`src/rtl/md_pkg.sv`:
```
// Shared types for the MD force pipeline.
//   full_id_t        : full particle ID (3*cell + particle)
//   wb_pkt_t         : writeback packet {id, force_z, force_y, force_x}
//   wb_sched_state_t : writeback scheduler phase
//   sat_inc32        : saturating 32-bit increment
package md_pkg;

  localparam int MD_ID_WIDTH   = 16;
  localparam int MD_DATA_WIDTH = 32;

  typedef logic [MD_ID_WIDTH-1:0] full_id_t;

  typedef struct packed {
    full_id_t                 id;
    logic [MD_DATA_WIDTH-1:0] force_z;
    logic [MD_DATA_WIDTH-1:0] force_y;
    logic [MD_DATA_WIDTH-1:0] force_x;
  } wb_pkt_t;

  typedef enum logic [2:0] {
    IDLE       = 3'd0,
    EVAL_DRAIN = 3'd1,
    START      = 3'd2,
    WB         = 3'd3,
    DONE       = 3'd4
  } wb_sched_state_t;

  function automatic logic [31:0] sat_inc32(input logic [31:0] v);
    return (v == 32'hFFFF_FFFF) ? v : v + 32'd1;
  endfunction

endpackage

```
`src/rtl/wb_req_fifo.sv`:
```
// Per-requester writeback FIFO.
// Ports:
//   clk, rst_n  : clock, async active-low reset
//   push        : push request (accepted only when not full)
//   push_data   : data to push
//   pop         : pop request (caller pops only when count != 0)
//   head        : oldest entry
//   count       : occupancy
//   ready       : registered, high when occupancy <= DEPTH-2
//   drop        : push arrived while full (packet discarded)
module wb_req_fifo #(
  parameter int WIDTH = 112,
  parameter int DEPTH = 4
) (
  input  logic                       clk,
  input  logic                       rst_n,
  input  logic                       push,
  input  logic [WIDTH-1:0]           push_data,
  input  logic                       pop,
  output logic [WIDTH-1:0]           head,
  output logic [$clog2(DEPTH+1)-1:0] count,
  output logic                       ready,
  output logic                       drop
);

  localparam int AW = $clog2(DEPTH);
  localparam int CW = $clog2(DEPTH+1);

  logic [WIDTH-1:0] mem_r [DEPTH];
  logic [AW-1:0]    wr_ptr_r;
  logic [AW-1:0]    rd_ptr_r;
  logic [CW-1:0]    count_r;
  logic [CW-1:0]    count_nxt_s;
  logic             ready_r;
  logic             full_s;
  logic             push_ok_s;
  logic             pop_ok_s;

  // Fullness is judged on the occupancy at the start of the cycle, so a push
  // into a full FIFO is dropped even if the same cycle pops.
  always_comb begin
    full_s      = (count_r == CW'(DEPTH));
    push_ok_s   = push && !full_s;
    pop_ok_s    = pop && (count_r != {CW{1'b0}});
    drop        = push && full_s;
    count_nxt_s = count_r + CW'(push_ok_s) - CW'(pop_ok_s);
  end

  // Storage array, no reset needed: entries are only read once written.
  always_ff @(posedge clk) begin
    if (push_ok_s) begin
      mem_r[wr_ptr_r] <= push_data;
    end
  end

  // Pointers, occupancy and ready; ready is derived from next occupancy so
  // the registered value tracks the current count.
  always_ff @(posedge clk or negedge rst_n) begin
    if (!rst_n) begin
      wr_ptr_r <= {AW{1'b0}};
      rd_ptr_r <= {AW{1'b0}};
      count_r  <= {CW{1'b0}};
      ready_r  <= 1'b0;
    end else begin
      if (push_ok_s) wr_ptr_r <= wr_ptr_r + AW'(1);
      if (pop_ok_s)  rd_ptr_r <= rd_ptr_r + AW'(1);
      count_r <= count_nxt_s;
      ready_r <= (count_nxt_s <= CW'(DEPTH-2));
    end
  end

  assign head  = mem_r[rd_ptr_r];
  assign count = count_r;
  assign ready = ready_r;

endmodule

```
`src/rtl/force_wb_scheduler.sv`:
```
// Writeback scheduler: buffers NUM_REQ force-distributor writeback streams,
// drains them round-robin onto one network port, and sequences the phase.
// Ports:
//   clk, rst_n      : clock, async active-low reset
//   eval_done       : pulse, pair evaluation for the home cell issued
//   req_wb / _valid : per-distributor packets (pushed unconditionally)
//   req_ref_issued  : per-distributor "all ref writebacks issued" pulse
//   req_ready       : per-distributor registered ready
//   start_wb        : one-cycle start pulse to all distributors
//   net_out/_valid  : network packet, valid/ready with net_ready
//   wb_phase_done   : one-cycle pulse at end of the writeback phase
//   busy            : FSM not in IDLE
//   overflow_err    : sticky, a push hit a full FIFO
// Optional build macro FORCE_WB_SCHED_PERF_EN adds perf_stall_cycles and
// perf_pkt_count (saturating, cleared on reset and at each START).
module force_wb_scheduler
  import md_pkg::*;
#(
  parameter int NUM_REQ    = 4,
  parameter int DATA_WIDTH = 32,
  parameter int ID_WIDTH   = 16,
  parameter int WB_WIDTH   = ID_WIDTH + 3*DATA_WIDTH,
  parameter int FIFO_DEPTH = 4
) (
  input  logic                        clk,
  input  logic                        rst_n,
  input  logic                        eval_done,
  input  logic [NUM_REQ*WB_WIDTH-1:0] req_wb,
  input  logic [NUM_REQ-1:0]          req_wb_valid,
  input  logic [NUM_REQ-1:0]          req_ref_issued,
  output logic [NUM_REQ-1:0]          req_ready,
  output logic [NUM_REQ-1:0]          start_wb,
  output logic [WB_WIDTH-1:0]         net_out,
  output logic                        net_valid,
  input  logic                        net_ready,
  output logic                        wb_phase_done,
  output logic                        busy,
  output logic                        overflow_err
`ifdef FORCE_WB_SCHED_PERF_EN
  ,
  output logic [31:0]                 perf_stall_cycles,
  output logic [31:0]                 perf_pkt_count
`endif
);

  localparam int PW = (NUM_REQ > 1) ? $clog2(NUM_REQ) : 1;
  localparam int CW = $clog2(FIFO_DEPTH+1);

  logic [WB_WIDTH-1:0] head_s  [NUM_REQ];
  logic [CW-1:0]       count_s [NUM_REQ];
  logic [NUM_REQ-1:0]  nonempty_s;
  logic [NUM_REQ-1:0]  pop_s;
  logic [NUM_REQ-1:0]  drop_s;
  logic [NUM_REQ-1:0]  ready_s;
  logic [PW-1:0]       ptr_r;
  logic [PW-1:0]       gnt_idx_s;
  logic                gnt_s;
  logic                load_s;
  logic                all_empty_s;
  logic [WB_WIDTH-1:0] out_r;
  logic                out_valid_r;
  wb_sched_state_t     state_r;
  logic [NUM_REQ-1:0]  done_r;
  logic [NUM_REQ-1:0]  start_wb_r;
  logic                phase_done_r;
  logic                busy_r;
  logic                overflow_r;

  for (genvar i = 0; i < NUM_REQ; i++) begin : g_fifo
    wb_req_fifo #(
      .WIDTH(WB_WIDTH),
      .DEPTH(FIFO_DEPTH)
    ) u_fifo (
      .clk      (clk),
      .rst_n    (rst_n),
      .push     (req_wb_valid[i]),
      .push_data(req_wb[i*WB_WIDTH +: WB_WIDTH]),
      .pop      (pop_s[i]),
      .head     (head_s[i]),
      .count    (count_s[i]),
      .ready    (ready_s[i]),
      .drop     (drop_s[i])
    );
    assign nonempty_s[i] = (count_s[i] != {CW{1'b0}});
  end

  // Round-robin search from ptr+1; descending scan so the nearest candidate
  // after ptr wins. No grant when the output register cannot take a packet.
  always_comb begin
    logic [PW-1:0] cand_v;
    logic          hit_v;
    cand_v      = {PW{1'b0}};
    hit_v       = 1'b0;
    load_s      = !out_valid_r || net_ready;
    all_empty_s = ~|nonempty_s;
    gnt_s       = 1'b0;
    gnt_idx_s   = ptr_r;
    for (int k = NUM_REQ; k >= 1; k--) begin
      cand_v    = PW'((int'(ptr_r) + k) % NUM_REQ);
      hit_v     = load_s && nonempty_s[cand_v];
      gnt_idx_s = hit_v ? cand_v : gnt_idx_s;
      gnt_s     = gnt_s | hit_v;
    end
    pop_s = {NUM_REQ{1'b0}};
    for (int i = 0; i < NUM_REQ; i++) begin
      pop_s[i] = gnt_s && (gnt_idx_s == PW'(i));
    end
  end

  // Output register and arbiter pointer; holds while stalled.
  always_ff @(posedge clk or negedge rst_n) begin
    if (!rst_n) begin
      out_r       <= {WB_WIDTH{1'b0}};
      out_valid_r <= 1'b0;
      ptr_r       <= {PW{1'b0}};
    end else if (gnt_s) begin
      out_r       <= head_s[gnt_idx_s];
      out_valid_r <= 1'b1;
      ptr_r       <= gnt_idx_s;
    end else if (load_s) begin
      out_valid_r <= 1'b0;
    end
  end

  // Sticky overflow flag.
  always_ff @(posedge clk or negedge rst_n) begin
    if (!rst_n) begin
      overflow_r <= 1'b0;
    end else if (|drop_s) begin
      overflow_r <= 1'b1;
    end
  end

  // Phase FSM. "Output empty or accepted" (load_s) means the register is
  // empty after this edge, so phase end lands one cycle after the last accept.
  always_ff @(posedge clk or negedge rst_n) begin
    if (!rst_n) begin
      state_r      <= IDLE;
      done_r       <= {NUM_REQ{1'b0}};
      start_wb_r   <= {NUM_REQ{1'b0}};
      phase_done_r <= 1'b0;
      busy_r       <= 1'b0;
    end else begin
      case (state_r)
        IDLE: begin
          if (eval_done) begin
            state_r <= EVAL_DRAIN;
            busy_r  <= 1'b1;
          end
        end
        EVAL_DRAIN: begin
          if (all_empty_s && load_s) begin
            state_r    <= START;
            start_wb_r <= {NUM_REQ{1'b1}};
          end
        end
        START: begin
          start_wb_r <= {NUM_REQ{1'b0}};
          done_r     <= req_ref_issued;
          state_r    <= WB;
        end
        WB: begin
          done_r <= done_r | req_ref_issued;
          if ((&done_r) && all_empty_s && load_s) begin
            state_r      <= DONE;
            phase_done_r <= 1'b1;
          end
        end
        DONE: begin
          phase_done_r <= 1'b0;
          busy_r       <= 1'b0;
          state_r      <= IDLE;
        end
        default: begin
          state_r      <= IDLE;
          start_wb_r   <= {NUM_REQ{1'b0}};
          phase_done_r <= 1'b0;
          busy_r       <= 1'b0;
        end
      endcase
    end
  end

`ifdef FORCE_WB_SCHED_PERF_EN
  logic [31:0] stall_r;
  logic [31:0] pkt_r;

  // Performance counters, restarted at every START.
  always_ff @(posedge clk or negedge rst_n) begin
    if (!rst_n) begin
      stall_r <= 32'd0;
      pkt_r   <= 32'd0;
    end else if (state_r == START) begin
      stall_r <= 32'd0;
      pkt_r   <= 32'd0;
    end else begin
      if (out_valid_r && !net_ready) stall_r <= sat_inc32(stall_r);
      if (out_valid_r && net_ready)  pkt_r   <= sat_inc32(pkt_r);
    end
  end

  assign perf_stall_cycles = stall_r;
  assign perf_pkt_count    = pkt_r;
`endif

  assign req_ready     = ready_s;
  assign start_wb      = start_wb_r;
  assign net_out       = out_r;
  assign net_valid     = out_valid_r;
  assign wb_phase_done = phase_done_r;
  assign busy          = busy_r;
  assign overflow_err  = overflow_r;

endmodule

```
`config.mk`:
```
export PLATFORM = ihp-sg13g2
export DESIGN_NAME = force_wb_scheduler
export DESIGN_NICKNAME = d
export VERILOG_FILES = /design/src/rtl/md_pkg.sv /design/src/rtl/wb_req_fifo.sv /design/src/rtl/force_wb_scheduler.sv
export SDC_FILE = /design/constraint.sdc
export NUM_CORES = 2
export LEC_CHECK = 0
export BUFFER_PORTS_ARGS = -buffer_cell sg13g2_buf_2
export CAP_MARGIN = 30
export CORE_MARGIN = 35
export CORE_UTILIZATION = 55
export DETAILED_ROUTE_END_ITERATION = 12
export PLACE_DENSITY_LB_ADDON = 0.25
export SLEW_MARGIN = 15
export SYNTH_ARGS = -nofsm -noshare
export SYNTH_HDL_FRONTEND = slang
export SYNTH_SLANG_ARGS = --single-unit
```
`constraint.sdc`:
```
create_clock -name clk -period 3.9 [get_ports clk]
set_input_delay 0.195 -clock clk [delete_from_list [all_inputs] [get_ports clk]]
set_output_delay 0.195 -clock clk [all_outputs]
set_load 0.02 [all_outputs]
```
======== Word level (Yosys, flattened, before mapping) ========
Memories as Yosys holds them, arrays and structs flattened.
Cells that the tools add are included.
storage, ports and cells
  output and inout port bits .............. 124
  memory bits (writable) .................. 1792
  word-level logic and storage cells ...... 164
  memories kept ........................... 4
  input port bits ......................... 460
  register bits ........................... 161
memories
  memory                  words  width  read ports  clocked after memory_dff  wr ports  line               RTL
  g_fifo[0].u_fifo.mem_r  4      112    1           0                         1         wb_req_fifo.sv:29  logic [WIDTH-1:0] mem_r [DEPTH];
  g_fifo[1].u_fifo.mem_r  4      112    1           0                         1         wb_req_fifo.sv:29
  g_fifo[2].u_fifo.mem_r  4      112    1           0                         1         wb_req_fifo.sv:29
  g_fifo[3].u_fifo.mem_r  4      112    1           0                         1         wb_req_fifo.sv:29
operators by class
  reductions and logical operators ........ 48
  multiplexer cells ....................... 36
  $lt $le $gt $ge ......................... 9
  $add $sub $neg .......................... 20
  equal/unequal tests ..................... 14
  bitwise operators ....................... 8
operators by type and width
  cell                   count
  $bmux W112 S2          1
  $mux W112              2
  $logic_and A1 B1 Y1    23
  $add A2 B1 Y2 const B  10
  $mux W1                16
  $pmux W4 S2            2
  $eq A3 B3 Y1 const B   5
  $add A3 B1 Y3          4
  $le A3 B2 Y1 const B   4
  $lt A2 B3 Y1 const B   4
  $pmux W3 S4            1
  $reduce_bool A3 Y1     4
  $sub A3 B1 Y3          4
  $mux W3                3
  $reduce_or A3 Y1       3
  $bmux W1 S2            4
  $mux W2                4
  $reduce_or A4 Y1       2
  $eq A3 B2 Y1 const B   2
  $logic_not A1 Y1       6
  $ne A2 B2 Y1 const B   3
  $reduce_and A2 Y1      3
  $add A2 B2 Y2 const B  2
  $eq A2 B2 Y1 const B   2
  15 further kinds       21

======== Logic depth before layout (Yosys ltp) ========
  depth after elaboration ................. 13
  depth in mapped cells ................... 15
  mapped depth without buffers ............ 9

======== Modules after synthesis ========
Synthesis repeated with hierarchy kept, for this count alone.
unflattened totals
  cell total of the unflattened synthesis .. 5581
  area total of the unflattened synthesis .. 163773.0 sq um
modules (own cells, without submodules)
  module              area an instance (sq um)  instances  cells each  sequential area each (sq um)
  wb_req_fifo         36781.5                   4          1147        22338.9
  force_wb_scheduler  16646.9                   1          993         6172.6

======== Worst setup path after synthesis ========
No wires, ideal clock.
  kind .................................... reg2reg
  start ................................... register g_fifo[3].u_fifo.count_r[0]
  end ..................................... register out_r[103] (netlist: net_out[103])
  data required time ...................... 3.772 ns
  arrival time ............................ 1.554 ns
  period minus slack after synthesis ...... 1.682 ns
  path buffers ............................ 6
  library setup time ...................... 0.128 ns
  stages on the path, launching flop included .. 15
  setup slack ............................. 2.218 ns
  cell sequence ........................... dfrbpq_1 -> buf_4 -> or3_1 -> buf_2 -> mux4_1 -> o21ai_1 -> buf_2 -> xnor2_1 -> inv_2 -> buf_8 -> buf_16 -> buf_8 -> mux2_1 -> nand2_1 -> a22oi_1
on the way
  longest elaborated chain between the ends .. 12
  elaborated cells on any way between the ends .. 24
  classes of those cells .................. mux (15); bitwise (4); reduce/logical (5)
RTL lines
  item                                           line                       RTL
  from (decl)                                    wb_req_fifo.sv:32          logic [CW-1:0] count_r;
  from (signal assigned)                         wb_req_fifo.sv:62          count_r <= {CW{1'b0}};
  from (signal assigned)                         wb_req_fifo.sv:67          count_r <= count_nxt_s;
  $reduce_bool A3 Y1 *                           force_wb_scheduler.sv:84   assign nonempty_s[i] = (count_s[i] != {CW{1'b0}});
  $bmux W1 S2                                    force_wb_scheduler.sv:100  hit_v = load_s && nonempty_s[cand_v];
  $mux W1 (implied by the code)                  force_wb_scheduler.sv:100
  $logic_and A1 B1 Y1                            force_wb_scheduler.sv:100
  $mux W2 (4 in series)                          force_wb_scheduler.sv:101  gnt_idx_s = hit_v ? cand_v : gnt_idx_s;
  $not A2 Y3 (implied by the code)               force_wb_scheduler.sv:117  out_r <= head_s[gnt_idx_s];
  $bmux W112 S2                                  force_wb_scheduler.sv:117
  $mux W112 (implied by the code) (2 in series)  force_wb_scheduler.sv:117
  to (signal assigned)                           force_wb_scheduler.sv:113  out_r <= {WB_WIDTH{1'b0}};
  to (signal assigned)                           force_wb_scheduler.sv:117
  to (decl)                                      force_wb_scheduler.sv:60   logic [WB_WIDTH-1:0] out_r;
Every way passes the cells marked *; elsewhere a longest branch is shown, timed or not. The select of a mux whose other input is x is not followed.
A chain may end at the register's enable or synchronous reset.

======== Final worst setup path ========
  start ................................... register out_valid_r (netlist: net_valid)
  end ..................................... register out_r[54] (netlist: net_out[54])
on the way
  longest elaborated chain between the ends .. 11
  elaborated cells on any way between the ends .. 17
  classes of those cells .................. mux (7); bitwise (4); reduce/logical (6)
RTL lines
  item                                           line                       RTL
  from (decl)                                    force_wb_scheduler.sv:61   logic out_valid_r;
  from (signal assigned)                         force_wb_scheduler.sv:114  out_valid_r <= 1'b0;
  from (signal assigned)                         force_wb_scheduler.sv:118  out_valid_r <= 1'b1;
  from (signal assigned)                         force_wb_scheduler.sv:121  out_valid_r <= 1'b0;
  $logic_not A1 Y1 *                             force_wb_scheduler.sv:94   load_s = !out_valid_r || net_ready;
  $logic_or A1 B1 Y1 *                           force_wb_scheduler.sv:94
  $logic_and A1 B1 Y1                            force_wb_scheduler.sv:100
  $mux W2 (4 in series)                          force_wb_scheduler.sv:101
  $not A2 Y3 (implied by the code)               force_wb_scheduler.sv:117
  $bmux W112 S2                                  force_wb_scheduler.sv:117
  $mux W112 (implied by the code) (2 in series)  force_wb_scheduler.sv:117
Marked as above.

==> key figures <==
Outcome
  – Status: finished, violations left
  – Failing checks: max-fanout violations

STA
  – Max_slew headroom: 57.05%
  – Worst slew pin tran: 1.077 ns
  – RSZ-0062 raised after global routing: no
  – Finish-stage setup viols: 0
  – Setup TNS: 0 ns
  – Pins over their fanout limit: 1
  – Final Critical Period: 2.815 ns
  – Period utilisation layout: 72.18%
  – Pins Over Slew Limit: 0
  – Fmax: 355.3 MHz
  – Clk_skew: 0.01018 ns
  – Hold Vio Cnt, Final: 0

Place
  – Placer Congestion: 0.5364
  – Buffers on Ports: 583
  – Dpl hpwl: 266,600 um

Clock tree
  – CTS Root Cell: buf_16
  – Max Buffers Root-to-Sink: 4
  – Post-CTS setup repair buffer count: 0
  – Clock Sinks: 1,950
  – Clock buffer count from CTS: 325
  – Worst-path clk slew: 0.02 ns
  – Skew-Pair Late Insertion Delay: 0.45 ns
  – Post_cts resized: 0
  – Clock tree from TritonCTS: done
  – Cts hold-fix bufs: 457
  – H-Tree Depth: 6

Yosys
  – Post-synth top area cell: dfrbpq_1
  – Most area-consuming cells after synthesis: dfrbpq_1 60%, mux2_1 22%, mux4_1 11%, buf_1 1.6%, nor2_1 0.75%
  – Synth Register Bits: 1,950
  – Share of the synthesized area in the top cell type: 60.44%
  – Sequential fraction of the synthesis area: 60.44%
  – Ys Warns: 1
  – Synth Instances: 5,474
  – Syn Std Cell Area: 0.1581 mm^2
  – Synth cell types: 40
  – Syn avg cell area: 28.87 um^2

Global routing
  – Largest net degree at the start of global routing: 17
  – Vias in the first global route: 59,450
  – Total gr overflow: 0
  – Initial antenna violation count: 28
  – GR Util All Layers: 11.82%
  – First-pass GRT wire length: 501,200 um

Power
  – PD cells: 446.8 mW/mm^2
  – Total power: 89.49 mW
  – Pleak: 7149 nW
  – Peak VDD IR: 13.13 mV

Critical path
  – Worst path arrival time: 3.11 ns
  – Type of origin of the critical path: flip-flop
  – Critical path endpoint category: flip-flop
  – CP required: 4.20 ns
  – Type of the worst setup path: flip-flop to flip-flop
  – CP Max Fanout: 8

Route
  – Post-DRT Antenna Nets: 0
  – Vias post-DR: 53,760
  – Routed WL per cell: 39.40 um
  – 1st-iter DRT viols: 2,723
  – Initial DRT Pass Iterations: 5
  – Vias per inst: 6.084
  – # DRC: 0
  – Total routed wirelength: 348,200 um

Cells and area
  – FILL cells: 11,000
  – FF/Latch Area: 0.09553 mm^2
  – Area grow syn2layout: 26.73%
  – Multi-input logic area: 0.05832 mm^2
  – Nets: 9,282
  – Share of cells above drive strength 1: 11.67%
  – Commonest non-fill, non-tap cell in the layout: mux2_1
  – Most frequent cells in the layout: 1,957 x mux2_1, 1,950 x dfrbpq_1, 1,792 x tiehi

Min path
  – Min-Delay Path Class: input port to asynchronous set/reset pin

Floorplan
  – DIE HEIGHT: 606.1 um
  – Core box area: 0.2855 mm^2
  – Floorplan row count: 141
  – N_taps: 0
  – Die width: 606.1 um
  – I/O Pins: 584
  – DIE AREA: 0.3673 mm^2
  – Initial Util: 55.36%

Flow run
  – Max Cap Violations: 0
Yosys cell counts:
cell type     n
nor4_1        3
a21oi_2       2
nand3_1      13
a21oi_1      24
nand2_2       1
nor4_2        1
a221oi_1     70
nand3b_1      4
and4_1        3
mux2_1     1957
nor2_2        5
buf_8        17
and3_1        1
or4_1         2
nand4_1       5
nor2_1      164
tiehi         1
o21ai_1      10
mux4_1      449
nor2b_2       1
dfrbpq_1   1950
and2_1        4
a21o_1        4
nor3_1       70
buf_2        57
buf_16        1
nand2b_1      4
nand2_1      82
inv_2         3
a22oi_1      77
nor2b_1       3
buf_4        16
nand2b_2      1
inv_1        90
xor2_1        6
or3_1         4
or2_1         4
xnor2_1      19
buf_1       344
nor3_2        2
worst paths after layout:
kind | from | to | slack [ns] | cells after the start
hold reg to reg | busy | busy | 0.29 | 2
min in group clk | busy | busy | 0.29 | 2
setup / recovery | net_valid | net_out[54] | 1.09 | 15
max in group asynchronous | rst_n | g_fifo[1].u_fifo.wr_ptr_r[1] | 2.51 | 6
setup reg to reg | net_valid | net_out[54] | 1.09 | 15
hold / removal | rst_n | net_out[24] | 0.25 | 2
state kept, by name, summed over array words and instances, names as in the netlist:
name and cells:
start_wb 1, g_fifo.u_fifo.count 12, net_out 112, g_fifo.u_fifo.mem_r 1792, done_r 4, overflow_err 1
ptr_r 2, g_fifo.u_fifo.wr_ptr_r 8, wb_phase_done 1, g_fifo.u_fifo.rd_ptr_r 8, state_r 3, busy 1
g_fifo.u_fifo.ready 4, net_valid 1
critical path, cell delays in order, from the launching register on:
cell and delay [ns]:
dfrbpq_1 0.20, nor2b_1 0.23, nor2_1 0.11, a221oi_1 0.27, a21oi_2 0.13, nor2_2 0.13
inv_2 0.10, buf_2 0.16, buf_2 0.19, buf_1 0.20, buf_1 0.20, buf_1 0.22
buf_1 0.21, mux2_1 0.18, nor2_1 0.04, nor3_1 0.10
metal layers:
metal   vias up  GRT usage (%)  routed length [um]
Metal5        -              0                 301
Metal4       52         0.1368                6799
Metal3      837          19.68              158000
Metal2    25560          28.19              183100
Metal1    27320              -                   -
logic make-up after synthesis:
logic type                after synthesis  synth area share, %
xor gates and xnor gates               25               0.2296
DFF                                  1950                60.44
AOI/OAI and AO/OA                     187                1.417
muxes                                2406                33.29
buffers and inverters                 528                2.660
and+or+nand+nor                       377                1.958
other                                   1             0.004592
stage by stage:
| step | setup slack, ns | utilization (%) | instance area [um^2] | hold slack [ns] | instances |
|---|---|---|---|---|---|
| floorplan | 2.218 | - | 171100 | 0.2761 | 7265 |
| global placement | 1.117 | 62.18 | 177500 | 0.2731 | 8038 |
| detailed placement | 0.9795 | 62.18 | 177500 | 0.2757 | 8038 |
| CTS | 1.107 | 70.15 | 200300 | 0.1016 | 8833 |
| global route | 0.8259 | 70.15 | 200300 | 0.1139 | 8836 |
| finish | 1.085 | 70.16 | 200300 | 0.2525 | 8837 |
where the power goes:
group | switching, mW | total, mW | internal [mW]
sequential | 3.92 | 45.0 | 41.0
clock | 6.20 | 18.8 | 12.6
combinational | 10.6 | 25.7 | 15.1
total | 20.7 | 89.5 | 68.8
layout make-up:
class                      instances  share of cell area, %
antenna                            4                0.01087
clock buffer                     337                  7.632
clock inverter                     1               0.003623
inverter                          93                 0.2554
multi-input combinational       2995                  29.11
sequential                      1950                  47.69
tie                             1792                  6.493
timing repair buffer            1665                  8.798
No activity file was read; power rests on OpenSTA's default activity.
